<file path="src/rtl/lzw_pkg.sv">
// lzw_pkg
// Shared definitions for the LZW compression core and its output stages.
//   HASH_WIDTH      : maximum LZW code width (bits)
//   MIN_WIDTH       : code width used right after reset
//   OUT_WIDTH       : packed output symbol width
//   FIRST_FREE_CODE : first dictionary code after the 256 literals
//   packer_state_t  : state encoding of the code packer
//   code_width_of() : code width implied by the next free dictionary code
package lzw_pkg;

  localparam int HASH_WIDTH = 12;
  localparam int MIN_WIDTH  = 9;
  localparam int OUT_WIDTH  = 8;

  localparam logic [HASH_WIDTH-1:0] FIRST_FREE_CODE = 12'd256;

  typedef enum logic [1:0] {
    ST_IDLE,
    ST_RUN,
    ST_FLUSH,
    ST_DONE
  } packer_state_t;

  // The width grows one bit each time the next free code no longer fits
  // in the current width.
  function automatic logic [3:0] code_width_of(input logic [HASH_WIDTH-1:0] next_code);
    if (next_code <= 12'd511) begin
      return 4'(MIN_WIDTH);
    end else if (next_code <= 12'd1023) begin
      return 4'(MIN_WIDTH + 1);
    end else if (next_code <= 12'd2047) begin
      return 4'(MIN_WIDTH + 2);
    end
    return 4'(MIN_WIDTH + 3);
  endfunction

endpackage

</file>
<file path="src/rtl/lzw_code_packer.sv">
// lzw_code_packer
// Packs variable-width (9..12 bit) LZW codes LSB-first into a continuous
// bitstream and emits it as bytes under a valid/ready handshake. On end of
// file it drains the accumulator, zero-pads the final partial byte and
// raises done.
// Ports:
//   clk, rst     : clock, asynchronous active-high reset
//   code_in      : code from the core, qualified by code_valid / code_ready
//   eof          : single-cycle pulse, no more codes follow
//   byte_out     : packed byte, qualified by byte_valid / byte_ready
//   code_width   : width applied to the next incoming code
//   byte_count   : bytes transferred since reset (wraps)
//   err          : sticky, a code did not fit in the current width
//   done         : flush complete
module lzw_code_packer
  import lzw_pkg::*;
(
  input  logic                  clk,
  input  logic                  rst,
  input  logic [HASH_WIDTH-1:0] code_in,
  input  logic                  code_valid,
  output logic                  code_ready,
  input  logic                  eof,
  output logic [OUT_WIDTH-1:0]  byte_out,
  output logic                  byte_valid,
  input  logic                  byte_ready,
  output logic [3:0]            code_width,
  output logic [15:0]           byte_count,
  output logic                  err,
  output logic                  done
);

  localparam int ACC_WIDTH = HASH_WIDTH + OUT_WIDTH;

  packer_state_t         state;
  packer_state_t         state_next;
  logic [ACC_WIDTH-1:0]  acc;
  logic [4:0]            bit_count;
  logic [HASH_WIDTH-1:0] next_code;
  logic                  eof_pending;

  logic                  accept;
  logic                  xfer;
  logic [HASH_WIDTH-1:0] code_mask;
  logic [HASH_WIDTH-1:0] code_masked;
  logic                  code_over;
  logic [4:0]            drop_bits;

  assign code_width = code_width_of(next_code);

  // At width 12 the shifted one falls off the top, so the mask wraps to all ones.
  assign code_mask   = (HASH_WIDTH'(1) << code_width) - HASH_WIDTH'(1);
  assign code_masked = code_in & code_mask;
  assign code_over   = |(code_in & ~code_mask);

  assign accept   = code_valid & code_ready;
  assign xfer     = byte_valid & byte_ready;
  assign byte_out = acc[OUT_WIDTH-1:0];

  // A flushed partial byte only consumes the bits that are actually left.
  assign drop_bits = (bit_count < 5'd8) ? bit_count : 5'd8;

  // State register.
  always_ff @(posedge clk or posedge rst) begin
    if (rst) begin
      state <= ST_IDLE;
    end else begin
      state <= state_next;
    end
  end

  // Next state and handshake outputs, all decoded from registered state.
  // EOF goes straight to FLUSH; FLUSH keeps emitting whatever RUN had left.
  always_comb begin
    state_next = state;
    code_ready = 1'b0;
    byte_valid = 1'b0;
    done       = 1'b0;
    case (state)
      ST_IDLE: begin
        state_next = ST_RUN;
      end
      ST_RUN: begin
        code_ready = !eof_pending && (bit_count < 5'd8);
        byte_valid = (bit_count >= 5'd8);
        if (eof) begin
          state_next = ST_FLUSH;
        end
      end
      ST_FLUSH: begin
        byte_valid = (bit_count != 5'd0);
        if (bit_count == 5'd0) begin
          state_next = ST_DONE;
        end
      end
      ST_DONE: begin
        done = 1'b1;
      end
      default: begin
        state_next = ST_IDLE;
      end
    endcase
  end

  // Accumulator datapath. Accept needs fewer than 8 buffered bits and a
  // transfer needs at least one byte's worth in RUN, so the two never
  // collide there; in FLUSH code_ready is low.
  always_ff @(posedge clk or posedge rst) begin
    if (rst) begin
      acc         <= '0;
      bit_count   <= '0;
      next_code   <= FIRST_FREE_CODE;
      eof_pending <= 1'b0;
      byte_count  <= '0;
      err         <= 1'b0;
    end else begin
      if (accept) begin
        acc       <= acc | (ACC_WIDTH'(code_masked) << bit_count);
        bit_count <= bit_count + 5'(code_width);
        if (next_code != '1) begin
          next_code <= next_code + 12'd1;
        end
        if (code_over) begin
          err <= 1'b1;
        end
      end else if (xfer) begin
        acc        <= acc >> OUT_WIDTH;
        bit_count  <= bit_count - drop_bits;
        byte_count <= byte_count + 16'd1;
      end
      if (state == ST_RUN && eof) begin
        eof_pending <= 1'b1;
      end
    end
  end

endmodule

</file>
<file path="config.mk">
export PLATFORM = ihp-sg13g2
export DESIGN_NAME = lzw_code_packer
export DESIGN_NICKNAME = d
export VERILOG_FILES = /design/src/rtl/lzw_pkg.sv /design/src/rtl/lzw_code_packer.sv
export SDC_FILE = /design/constraint.sdc
export NUM_CORES = 1
export LEC_CHECK = 0
export ABC_CLOCK_PERIOD_IN_PS = 1800
export BUFFER_PORTS_ARGS = -buffer_cell sg13g2_buf_2
export CAP_MARGIN = 20
export CORE_MARGIN = 24
export CORE_UTILIZATION = 30
export CTS_CLUSTER_SIZE = 6
export DETAILED_ROUTE_END_ITERATION = 8
export PLACE_DENSITY_LB_ADDON = 0.12
export REMOVE_ABC_BUFFERS = 1
export SLEW_MARGIN = 20
export SYNTH_ARGS = -nofsm -noshare
export SYNTH_HDL_FRONTEND = slang
export SYNTH_SLANG_ARGS = --single-unit
</file>
<file path="constraint.sdc">
create_clock -name clk -period 1.8 [get_ports clk]
set_input_delay 0.09 -clock clk [delete_from_list [all_inputs] [get_ports clk]]
set_output_delay 0.09 -clock clk [all_outputs]
set_load 0.01 [all_outputs]
</file>
# [Yosys cells after proc, flatten, opt, wreduce, memory -nomap -nowiden]
# Index checks and enable logic that the tools add are counted.
[totals] regBits=57 elab_cells=63
[classes] n_addsub=5 order_cmp=5 n_eq_ne=6 shifts=2 n_mux=18 bitwise_logic=7 n_reduce_logical=13
[op_table] operator="20-bit two-way mux" n=2
[op_table] operator="12-bit AND" n=2
[op_table] operator="20-bit OR" n=1
[op_table] operator="12-bit by 5-bit << shifter with 20-bit output" n=1
[op_table] operator="16-bit by 1-bit adder with 16-bit output (second input constant)" n=1
[op_table] operator="4-bit two-way mux" n=4
[op_table] operator="5-bit two-way mux" n=3
[op_table] operator="12-bit by 1-bit adder with 12-bit output (second input constant)" n=1
[op_table] operator="12-bit by 10-bit <= comparator with 1-bit output (second input constant)" n=1
[op_table] operator="12-bit by 11-bit <= comparator with 1-bit output (second input constant)" n=1
[op_table] operator="12-bit by 9-bit <= comparator with 1-bit output (second input constant)" n=1
[op_table] operator="12-bit != test (second input constant)" n=1
[op_table] operator="12-bit NOT" n=1
[op_table] operator="12-bit OR reduction" n=1
[op_table] operator="1-bit by 4-bit << shifter with 12-bit output (first input constant)" n=1
[op_table] operator="12-bit by 2-bit subtractor with 12-bit output (second input constant)" n=1
[op_table] operator="2-bit one-hot mux with 3 select lines" n=1
[op_table] operator="2-bit AND reduction" n=3
[op_table] operator="5-bit by 4-bit adder with 5-bit output" n=1
[op_table] operator="5-bit by 4-bit greater-or-equal comparator with 1-bit output (second input constant)" n=1
[op_table] operator="5-bit zero test" n=1
[op_table] operator="5-bit by 4-bit < comparator with 1-bit output (second input constant)" n=1
[op_table] operator="1-bit two-way mux" n=5
[op_table] operator="5-bit nonzero test" n=1
[op_table] operator="other kinds (14)" n=19

# [Logic depth before layout (Yosys ltp)]
# Gate-level depths: netlist (run 1).
[logic_depth] ltp_word=11 depth_mapped=8 mapped_depth_nobuf=5

# [Worst setup path after synthesis (run 1)]
# No wires, ideal clock.
[synth_path] path_kind="register to register" start="register bit_count[4]" end="register next_code[10]" setup_ps=126 arrival_ps=1063 t_required_ps=1674 setup_slack_ps=611 stages_incl_launch_ff=8 path_buffers=2 period_less_slack_ps=1189 cell_sequence="dfrbpq_1 > or2_1 > buf_4 > or4_1 > buf_4 > nor4_2 > and3_1 > a22oi_1"
[synth_via] elab_chain_len=5
[synth_lines] element="from (decl)" line_no="lzw_code_packer.sv:38" source="logic [4:0] bit_count;"
[synth_lines] element="from (signal assigned)" line_no="lzw_code_packer.sv:119" source="bit_count <= bit_count + 5'(code_width);"
[synth_lines] element="from (signal assigned)" line_no="lzw_code_packer.sv:128" source="bit_count <= bit_count - drop_bits;"
[synth_lines] element="5-bit by 4-bit < comparator with 1-bit output" line_no="lzw_code_packer.sv:84" source="code_ready = !eof_pending && (bit_count < 5'd8);"
[synth_lines] element="1-bit logical AND" line_no="lzw_code_packer.sv:84"
[synth_lines] element="1-bit two-way mux" line_no="lzw_code_packer.sv:79" source="case (state)"
[synth_lines] element="1-bit AND" line_no="lzw_code_packer.sv:56" source="assign accept = code_valid & code_ready;"
[synth_lines] element="2-bit AND reduction (no source line)"
[synth_lines] element="to (signal assigned)" line_no="lzw_code_packer.sv:121" source="next_code <= next_code + 12'd1;"
[synth_lines] element="to (decl)" line_no="lzw_code_packer.sv:39" source="logic [HASH_WIDTH-1:0] next_code;"
# No other way between the ends.
# A chain may end at the register's enable or synchronous reset.

# [Worst setup path after layout (run 1)]
[layout_path] start="register bit_count[1]" end="output port byte_valid"
[layout_via] elab_chain_len=2 word_cells_on_any_way=3 cone_classes="order compare: 1; mux: 1; reduce/logical: 1"
[layout_lines] element="5-bit by 4-bit greater-or-equal comparator with 1-bit output / 5-bit nonzero test (equally long branches)" line_no="lzw_code_packer.sv:85, lzw_code_packer.sv:91"
[layout_lines] element="1-bit one-hot mux with 2 select lines (*)" line_no="lzw_code_packer.sv:79"
[layout_lines] element="to (decl)" line_no="lzw_code_packer.sv:25" source="output logic byte_valid,"
# Every way passes the cells marked *; elsewhere a longest branch is shown, timed or not.

==> results of run 1 <==
==> worst max path at each step <==
stage / start / to / slack [ps]
after global placement: bit_count[3] / acc[12] / 410
after floorplan: bit_count[0] / byte_count[9] / 310
after CTS: bit_count[1] / byte_valid / 330
after global routing: bit_count[1] / byte_valid / 230
final: bit_count[1] / byte_valid / 360
after detailed placement: state[1] / byte_count[13] / 380
==> per-layer routing <==
metal,vias up,track usage
Metal5,-,0
Metal4,0,0
Metal3,20,0.0769
Metal2,1174,0.117
Metal1,1411,-
==> final cells by class <==
type                            instances  share of cell area
Clock inverter                          7             0.00537
Multi-Input combinational cell        250               0.388
Tie cell                                1             0.00102
Clock buffer                           17               0.106
Inverter                               14              0.0107
Timing Repair Buffer                   80              0.0961
Sequential cell                        57               0.393
==> cells in the final DEF, fill, tap and decap left out, types with 2 or more instances in the layout <==
cell	count
or2_1	5
nand4_1	10
nand2_1	26
nor4_2	2
nand2b_1	6
buf_2	51
a21o_1	7
mux2_1	25
and4_1	3
buf_1	28
a21oi_1	26
a22oi_1	13
xnor2_1	21
nor4_1	3
nor3_1	8
and3_1	2
inv_1	21
and2_1	20
nor2b_1	6
or3_1	2
nor2_1	17
a221oi_1	2
dfrbpq_1	57
o21ai_1	20
nand3_1	14
buf_16	16
xor2_1	3
==> registers in the layout, summed over array words and instances (netlist names) <==
name	count
byte_count	16
state	2
next_code	12
bit_count	5
acc	20
eof_pending	1
err	1
==> stage by stage <==
step / power, mW / setup WS (ps) / instance area (um2) / utilization / hold WS [ps]
global placement: 2.80 / 412 / 6300 / 0.330 / 273
finish: 4.62 / 356 / 7100 / 0.372 / 85.5
CTS: 4.66 / 335 / 7100 / 0.372 / 76.3
detailed placement: 2.79 / 379 / 6300 / 0.330 / 274
global route: 4.81 / 226 / 7100 / 0.372 / 89.6
floorplan: 2.52 / 313 / 5630 / - / 209
==> what timing repair did <==
item	in CTS	in global routing
hold endpoints to repair	1	0
hold buffers	1	0
setup buffers	0	0
==> worst max-delay path, cell delays in order, from the launching register on <==
cell and delay (ps):
dfrbpq_1 230, buf_1 150, nor2_1 260, a21oi_1 170
a21o_1 170, buf_2 90
==> logic make-up after synthesis <==
logic type,share of synthesized area
mux,0.0865
flops,0.472
xor+xnor,0.0589
compound gates,0.114
buf+inv,0.0616
other cells,0.00123
simple gates,0.206
==> where the power goes <==
part,switching (mW),total (mW),internal [mW]
Combinational,0.386,0.741,0.355
Sequential,0.0969,2.03,1.93
Clock,0.507,1.85,1.34
Total,0.991,4.62,3.62
==> results.ini, run 1 <==
[logic_synthesis]
synth.distinct_cells=38
yosys_most_used_dff=dfrbpq_1
yosysMostFrequentCell=dfrbpq_1
yosysSeqAreaShare=0.472
synth_top_area_cell=dfrbpq_1
syn_inst=353
avgSynthCellArea_um2=16.8
ys_warn_count=1
yosys-top-cells-count=57 x dfrbpq_1, 26 x a21oi_1, 26 x nand2_1
synth_top_cell_area_share=0.472
synth_area_leaders=dfrbpq_1 47%, mux2_1 7.7%, xnor2_1 5.2%
syn_area_mm2=0.00592
ys_ff_latch=57

[global_route]
grt_max_degree=17
track_usage=0.0474
grt_pass1_vias=2801
grt_pass1_wl_um=18900
overflow=0
antenna_found_initial=0

[final_layout]
fin_nets=438
drive_above_1_share=0.178
n_fill_cell=1229
area_growth_pct=20.0
multi_input_area_mm2=0.00275
final_cells=426
ff_latch_area_mm2=0.00279
antenna_cells=0

[routing]
vias=2605
wire_per_inst_um=28.3
maxUsedRoutingLayer=Metal4
first_pass_iters=4
wl_um=12100
drc=0
drt_iter0_markers=143
wl_metal3_um=5390
vias_per_cell=6.12
wl_metal4_um=74
detail-route-antenna-nets=0
wl_metal2_um=6590

[run_status]
status=finished, violations left
violations=fanout limit

[timing]
maxSlewHeadroom=0.888
finalSetupTns_ps=0
drv_fanout=1
final.setup_skew_ps=13.3
max_freq_mhz=693
finalMaxSlewViolations=0
period_needed_ps=1440
setup_viol=0
max_slew.worst_pin.slew_ps=282
rsz0062_at_grt=no
fin_crit_sh=0.802
hold_viol_final=0

[clock_tree]
clk_latency_ps=300
h-tree-depth=4
tritoncts=built
ctsResizeCount=0
cts-buffers-inserted=17
clockBufferDepth=2
cts_num_sinks=57
cts.reportedPaths.clkPinSlew_ps=30
cts_root_buf=buf_8

[place]
globalplace.congestion=0.487
dp.cells=401
place_hpwl_um=9420
port_buffers=47

[die]
die_w_um=188
rows=36
pin_count=49
fp.dieH_um=188
die_area_mm2=0.0355
n_tap_cell=0
coreArea_mm2=0.0191
start_util=0.310

[critical_path]
start_kind=flip-flop
critPathRequiredTime_ps=1710
cp.arrival_ps=1350
endpoint_kind=output pin
reg2reg_to=byte_count[13]
cp_max_fo=8
r2r_setup_slack_ps=390
crit_type=flip-flop to output pin
r2r_cells=6
r2r_start=state[1]

[worst_hold_path]
holdPathStages=4
min_to=err
worstHoldStart=code_in[11]
min_path_type=input pin to flip-flop

[pwr]
p_leak_nw=789
power_density_mw_per_mm2=650
ir_drop_v=0.00634

[job]
drv_cap=0

No activity file was read; power rests on OpenSTA's default activity.
==> run 2: changes to the inputs <==
--- a/config.mk
+++ b/config.mk
@@ -5,7 +5,8 @@
 export SDC_FILE = /design/constraint.sdc
 export NUM_CORES = 1
 export LEC_CHECK = 0
-export ABC_CLOCK_PERIOD_IN_PS = 1800
+export ABC_AREA = 1
+export ABC_CLOCK_PERIOD_IN_PS = 1500
 export BUFFER_PORTS_ARGS = -buffer_cell sg13g2_buf_2
 export CAP_MARGIN = 20
 export CORE_MARGIN = 24
==> constraint.sdc (replaced) <==
create_clock -name clk -period 1.5 [get_ports clk]
set_input_delay 0.075 -clock clk [delete_from_list [all_inputs] [get_ports clk]]
set_output_delay 0.075 -clock clk [all_outputs]
set_load 0.01 [all_outputs]
==> results.ini, run 2 <==
[critical_path]
crit_buf_inv=2
reg2reg_to=byte_count[15]
cpPeakStageDelay_ps=200
crit_slowest_cell=dfrbpq_1
cp_max_fo=6
cp_common_cell=nand2_2
crit_path_cell_trace=nor2_2 -> o21ai_1 -> nand2_2 -> nand2_2 -> nand2_2 -> nand4_1 -> buf_2 -> nor3_2 -> buf_1 -> nand4_1 -> nand2_1
cp.arrival_ps=1560
critical-path-top-delay-family=simple AND/OR/NAND/NOR gates
r2r_setup_slack_ps=110
r2r_start=bit_count[4]
r2r_cells=11
endpoint_kind=flip-flop
critPathRequiredTime_ps=1670
start_kind=flip-flop
crit_type=flip-flop to flip-flop

[die]
die_area_mm2=0.0354
fp.dieH_um=188
coreArea_mm2=0.0191
n_tap_cell=0
rows=36
die_w_um=188
start_util=0.309
pin_count=49

[run_status]
status=finished, violations left
violations=fanout limit

[routing]
wire_per_inst_um=24.2
vias_per_cell=5.67
detail-route-antenna-nets=0
wl_um=12600
vias=2959
first_pass_iters=4
wl_metal2_um=7060
wl_metal4_um=117
wl_metal3_um=5440
drt_iter0_markers=198
drc=0

[worst_hold_path]
holdPathStages=3
min_to=err
min_path_type=input pin to flip-flop
worstHoldStart=code_in[9]

[final_layout]
final_cell_mix=70 x nand2_1, 60 x inv_1, 57 x dfrbpq_1, 55 x buf_2, 41 x o21ai_1
multi_input_area_mm2=0.00265
area_growth_pct=24.3
fin_nets=534
fin_util=0.385
top_register=acc
ff_latch_area_mm2=0.00279
drive_above_1_share=0.169
n_fill_cell=1250
antenna_cells=0
mostFrequentLayoutCell=nand2_1
largest_reg_flops=20
reg_top3=acc x20, byte_count x16, next_code x12

[pwr]
power_density_mw_per_mm2=585
p_clk_frac=0.516
share_comb_of_total_power=0.019
seqPwrFrac=0.465
p_switching_mw=0.662
p_sw_frac=0.154
ir_drop_v=0.0130
total_power_mw=4.29
intPower_mw=3.63
p_leak_nw=769

[timing]
fin_crit_sh=0.926
period_needed_ps=1390
max_slew.worst_pin.slew_ps=354
max_freq_mhz=720
rsz0062_at_grt=no
finalMaxSlewViolations=0
maxSlewHeadroom=0.859
final.setup_skew_ps=12.1
setup_viol=0
hold_viol_final=0
drv_fanout=1
worst_hold_slack_ps=71.0

[global_route]
antenna_found_initial=0
grt_pass1_vias=3049
overflow=0
track_usage=0.0489
grt_pass1_wl_um=19800
grt_max_degree=17

[logic_synthesis]
yosysMostFrequentCell=nand2_1
ys_warn_count=1
avgSynthCellArea_um2=13.9
synth-compound-area-share=0.140
ys_ff_latch=57
synth.distinct_cells=28
yosys-top-cells-count=71 x nand2_1, 57 x dfrbpq_1, 53 x inv_1
synth_comb_area_leader=simple AND/OR/NAND/NOR gates
yosys_most_used_dff=dfrbpq_1
syn_inst=426
syn_area_mm2=0.00590
synth_area_leaders=dfrbpq_1 47%, nand2_1 8.7%, a21oi_1 6.3%
synth_top_area_cell=dfrbpq_1
synthSimpleGateAreaFrac=0.258
synth_top_cell_area_share=0.473
synth_xor_area_frac=0.0418
synthMuxAreaShare=0.00615
yosysSeqAreaShare=0.473

[clock_tree]
cts_num_sinks=57
cts-buffers-inserted=17
clockBufferDepth=2
cts.reportedPaths.clkPinSlew_ps=30
h-tree-depth=4
tritoncts=built
cts_root_buf=buf_8
clk_latency_ps=290

[place]
place_hpwl_um=10000
globalplace.congestion=0.477
port_buffers=47

[job]
drv_cap=0

-- run 2: cell types whose count changed after synthesis, moves of 15 or more --
cell / change
a21oi_1: +15
and2_1: -20
inv_1: +39
mux2_1: -23
nand2_1: +45
nor2_1: +21
o21ai_1: +21
-- run 2: area by class of cell --
type | count | share of cell area
sequential | 57 | 0.380
tie | 1 | 0.000989
timing repair buffer | 94 | 0.110
clock inverter | 7 | 0.00519
clock buffer | 17 | 0.102
inverter | 54 | 0.0408
multi-input combinational | 292 | 0.360
-- run 2: worst max-delay path by stage --
stage,start,to,slack (ps),cells past startpoint
after floorplan,state[0],bit_count[2],-140,11
after global placement,bit_count[4],byte_count[15],70,10
after detailed placement,bit_count[4],byte_count[15],40,10
after CTS,bit_count[4],byte_count[15],40,10
after global routing,bit_count[3],byte_count[15],4,11
final,bit_count[4],byte_count[15],110,11
-- run 2: power by group through the flow --
stage                     Sequential, mW  Clock [mW]  Combinational, mW
after global routing                1.99        2.33             0.0963
after global placement              2.01           0             0.0819
after floorplan                     2.01           0             0.0426
after CTS                           1.99        2.26             0.0852
final                               1.99        2.21             0.0832
after detailed placement            2.01           0             0.0817
-- run 2: per-layer routing --
layer   track usage  vias up  part of all wire
Metal5            0        -                 0
Metal4            0        0            0.0093
Metal3       0.0767       19              0.43
Metal2        0.124     1322              0.56
Metal1            -     1618                 -
-- run 2: logic make-up after synthesis --
group,count (synthesis)
AND/OR/NAND/NOR,184
flip-flops,57
other,1
XOR/XNOR,17
buffers and inverters,76
multiplexers,2
AO/OA/AOI/OAI,89
-- run 2: repair_timing --
action / 4_1_cts / 5_1_grt
hold endpoints to repair: 3 / 0
endpoints found under the setup margin: 0 / 15
hold buffers: 2 / 0
resized for setup: 0 / 9
setup buffers: 0 / 5
-- run 2: worst reg2reg max path: cells and delay by family, from the launching register on --
family	cells	stage delay (ps)
compound gates	1	140
simple gates	8	710
flops	1	200
buf+inv	2	220
-- run 2: through the flow --
| stage | std cells | instance area [um2] | setup TNS [ps] | worst slack [ps] |
|---|---|---|---|---|
| 6_report | 522 | 7340 | 0 | 111 |
| 5_1_grt | 522 | 7340 | 0 | 3.86 |
| 4_1_cts | 517 | 7270 | 0 | 38.0 |
| 3_5_place_dp | 491 | 6450 | 0 | 44.0 |
| 3_3_place_gp | 491 | 6450 | 0 | 69.5 |
| 2_1_floorplan | 404 | 5730 | -614 | -142 |
==> run 3: changes to the inputs <==
--- a/config.mk
+++ b/config.mk
@@ -10,7 +10,7 @@
 export BUFFER_PORTS_ARGS = -buffer_cell sg13g2_buf_2
 export CAP_MARGIN = 20
 export CORE_MARGIN = 24
-export CORE_UTILIZATION = 30
+export CORE_UTILIZATION = 58
 export CTS_CLUSTER_SIZE = 6
 export DETAILED_ROUTE_END_ITERATION = 8
 export PLACE_DENSITY_LB_ADDON = 0.12
==> results.ini, run 3 (synthesized netlist as in run 2, its figures left out) <==
[job]
drv_cap=0

[global_route]
overflow=0
metal4_usage=0.00147
track_usage=0.0720
antenna_found_initial=0
grt_pass1_vias=2950
grt_pass1_wl_um=18000
use_metal3=0.102
busiest_layer=Metal2
grt_max_degree=17
use_metal2=0.196

[die]
die_area_mm2=0.0222
pin_count=49
rows=26
coreArea_mm2=0.00991
die_w_um=149
fp.dieH_um=149
n_tap_cell=0
start_util=0.596

[clock_tree]
tritoncts=built
clockBufferDepth=2
h-tree-depth=4
cts_root_buf=buf_4
cts-buffers-inserted=17
cts.reportedPaths.clkPinSlew_ps=30
cts_num_sinks=57
clk_latency_ps=320

[pwr]
power_density_mw_per_mm2=477
total_power_mw=3.33
p_leak_nw=223
ir_drop_v=0.00635

[critical_path]
start_kind=flip-flop
cp_max_fo=5
cp.arrival_ps=1570
crit_type=flip-flop to flip-flop
endpoint_kind=flip-flop
critPathRequiredTime_ps=1690

[routing]
wl_metal4_um=622
first_pass_iters=4
vias=3044
wire_per_inst_um=21.9
wl_um=11400
drt_iter0_markers=217
wl_metal2_um=6350
wl_metal3_um=4470
detail-route-antenna-nets=0
vias_per_cell=5.83
drc=0

[timing]
drv_fanout=1
maxSlewHeadroom=0.859
fin_crit_sh=0.920
setup_viol=0
hold_viol_final=0
max_freq_mhz=725
max_slew.worst_pin.slew_ps=353
finalMaxSlewViolations=0
rsz0062_at_grt=no
worst_hold_slack_ps=23.8
final.setup_skew_ps=3.22
period_needed_ps=1380

[final_layout]
antenna_cells=0
mostFrequentLayoutCell=nand2_1
drive_above_1_share=0.165
reg_top3=acc x20, byte_count x16, next_code x12
top_register=acc
fin_nets=534
final_cell_mix=70 x nand2_1, 60 x inv_1, 57 x dfrbpq_1, 55 x buf_2, 41 x o21ai_1
largest_reg_flops=20
area_growth_pct=18.3

[place]
place_hpwl_um=8940
globalplace.congestion=0.510
port_buffers=47

[worst_hold_path]
min_path_type=input pin to flip-flop

[run_status]
violations=fanout limit
status=finished, violations left

run 3: through the flow:
step	util	TNS, ps	cells	worst slack, ps	area (um2)
floorplan	-	-614	404	-142	5730
global placement	0.647	0	485	90.8	6410
detailed placement	0.647	0	485	5.88	6410
CTS	0.697	-1.40	514	-1.40	6900
global route	0.705	0	522	4.61	6980
finish	0.705	0	522	120	6980
run 3: metal layers:
metal,share of wire,vias up
Metal1,-,1604
Metal2,0.55,1338
Metal3,0.39,102
Metal4,0.054,0
Metal5,0,-
run 3: worst max-delay path, stage by stage, from the launching register on:
cell	delay (ps)
dfrbpq_1	200
nor2_2	120
o21ai_1	150
nand2_2	60
nand2_2	50
nand2_2	60
nand4_1	90
buf_2	110
nor3_2	170
buf_1	130
xor2_1	110
run 3: path summary, 6_finish.rpt:
check	startpoint	endpoint	slack, ps	cells past startpoint
max	bit_count[3]	byte_count[13]	120	10
min	code_in[9]	err	20	3
max reg2reg	bit_count[3]	byte_count[13]	120	10
min reg2reg	next_code[4]	next_code[4]	290	1
max in group asynchronous	rst	acc[10]	570	5
min in group asynchronous	rst	next_code[4]	350	3
run 3: area by class of cell:
type                    instances  area [um2]
clock buffers                  17         392
inverters                      54         299
flip-flops and latches         57        2790
clock inverters                 7        38.1
repair buffers                 94         809
tie cells                       1        7.26
multi-input cells             292        2640
fillers                       484        2930
run 3: what timing repair did:
action / 4_1_cts / 5_1_grt
cloned: 0 / 0
resized for setup: 0 / 6
setup buffers: 2 / 8
hold buffers: 3 / 0
setup endpoints to repair: 2 / 17
hold endpoints to repair: 5 / 0
pin swaps: 1 / 1
run 3: power breakdown:
part | total, mW | switching, mW | internal (mW)
logic | 0.0827 | 0.0524 | 0.0302
registers | 1.99 | 0 | 1.99
clock network | 1.25 | 0.439 | 0.814
total | 3.33 | 0.491 | 2.84
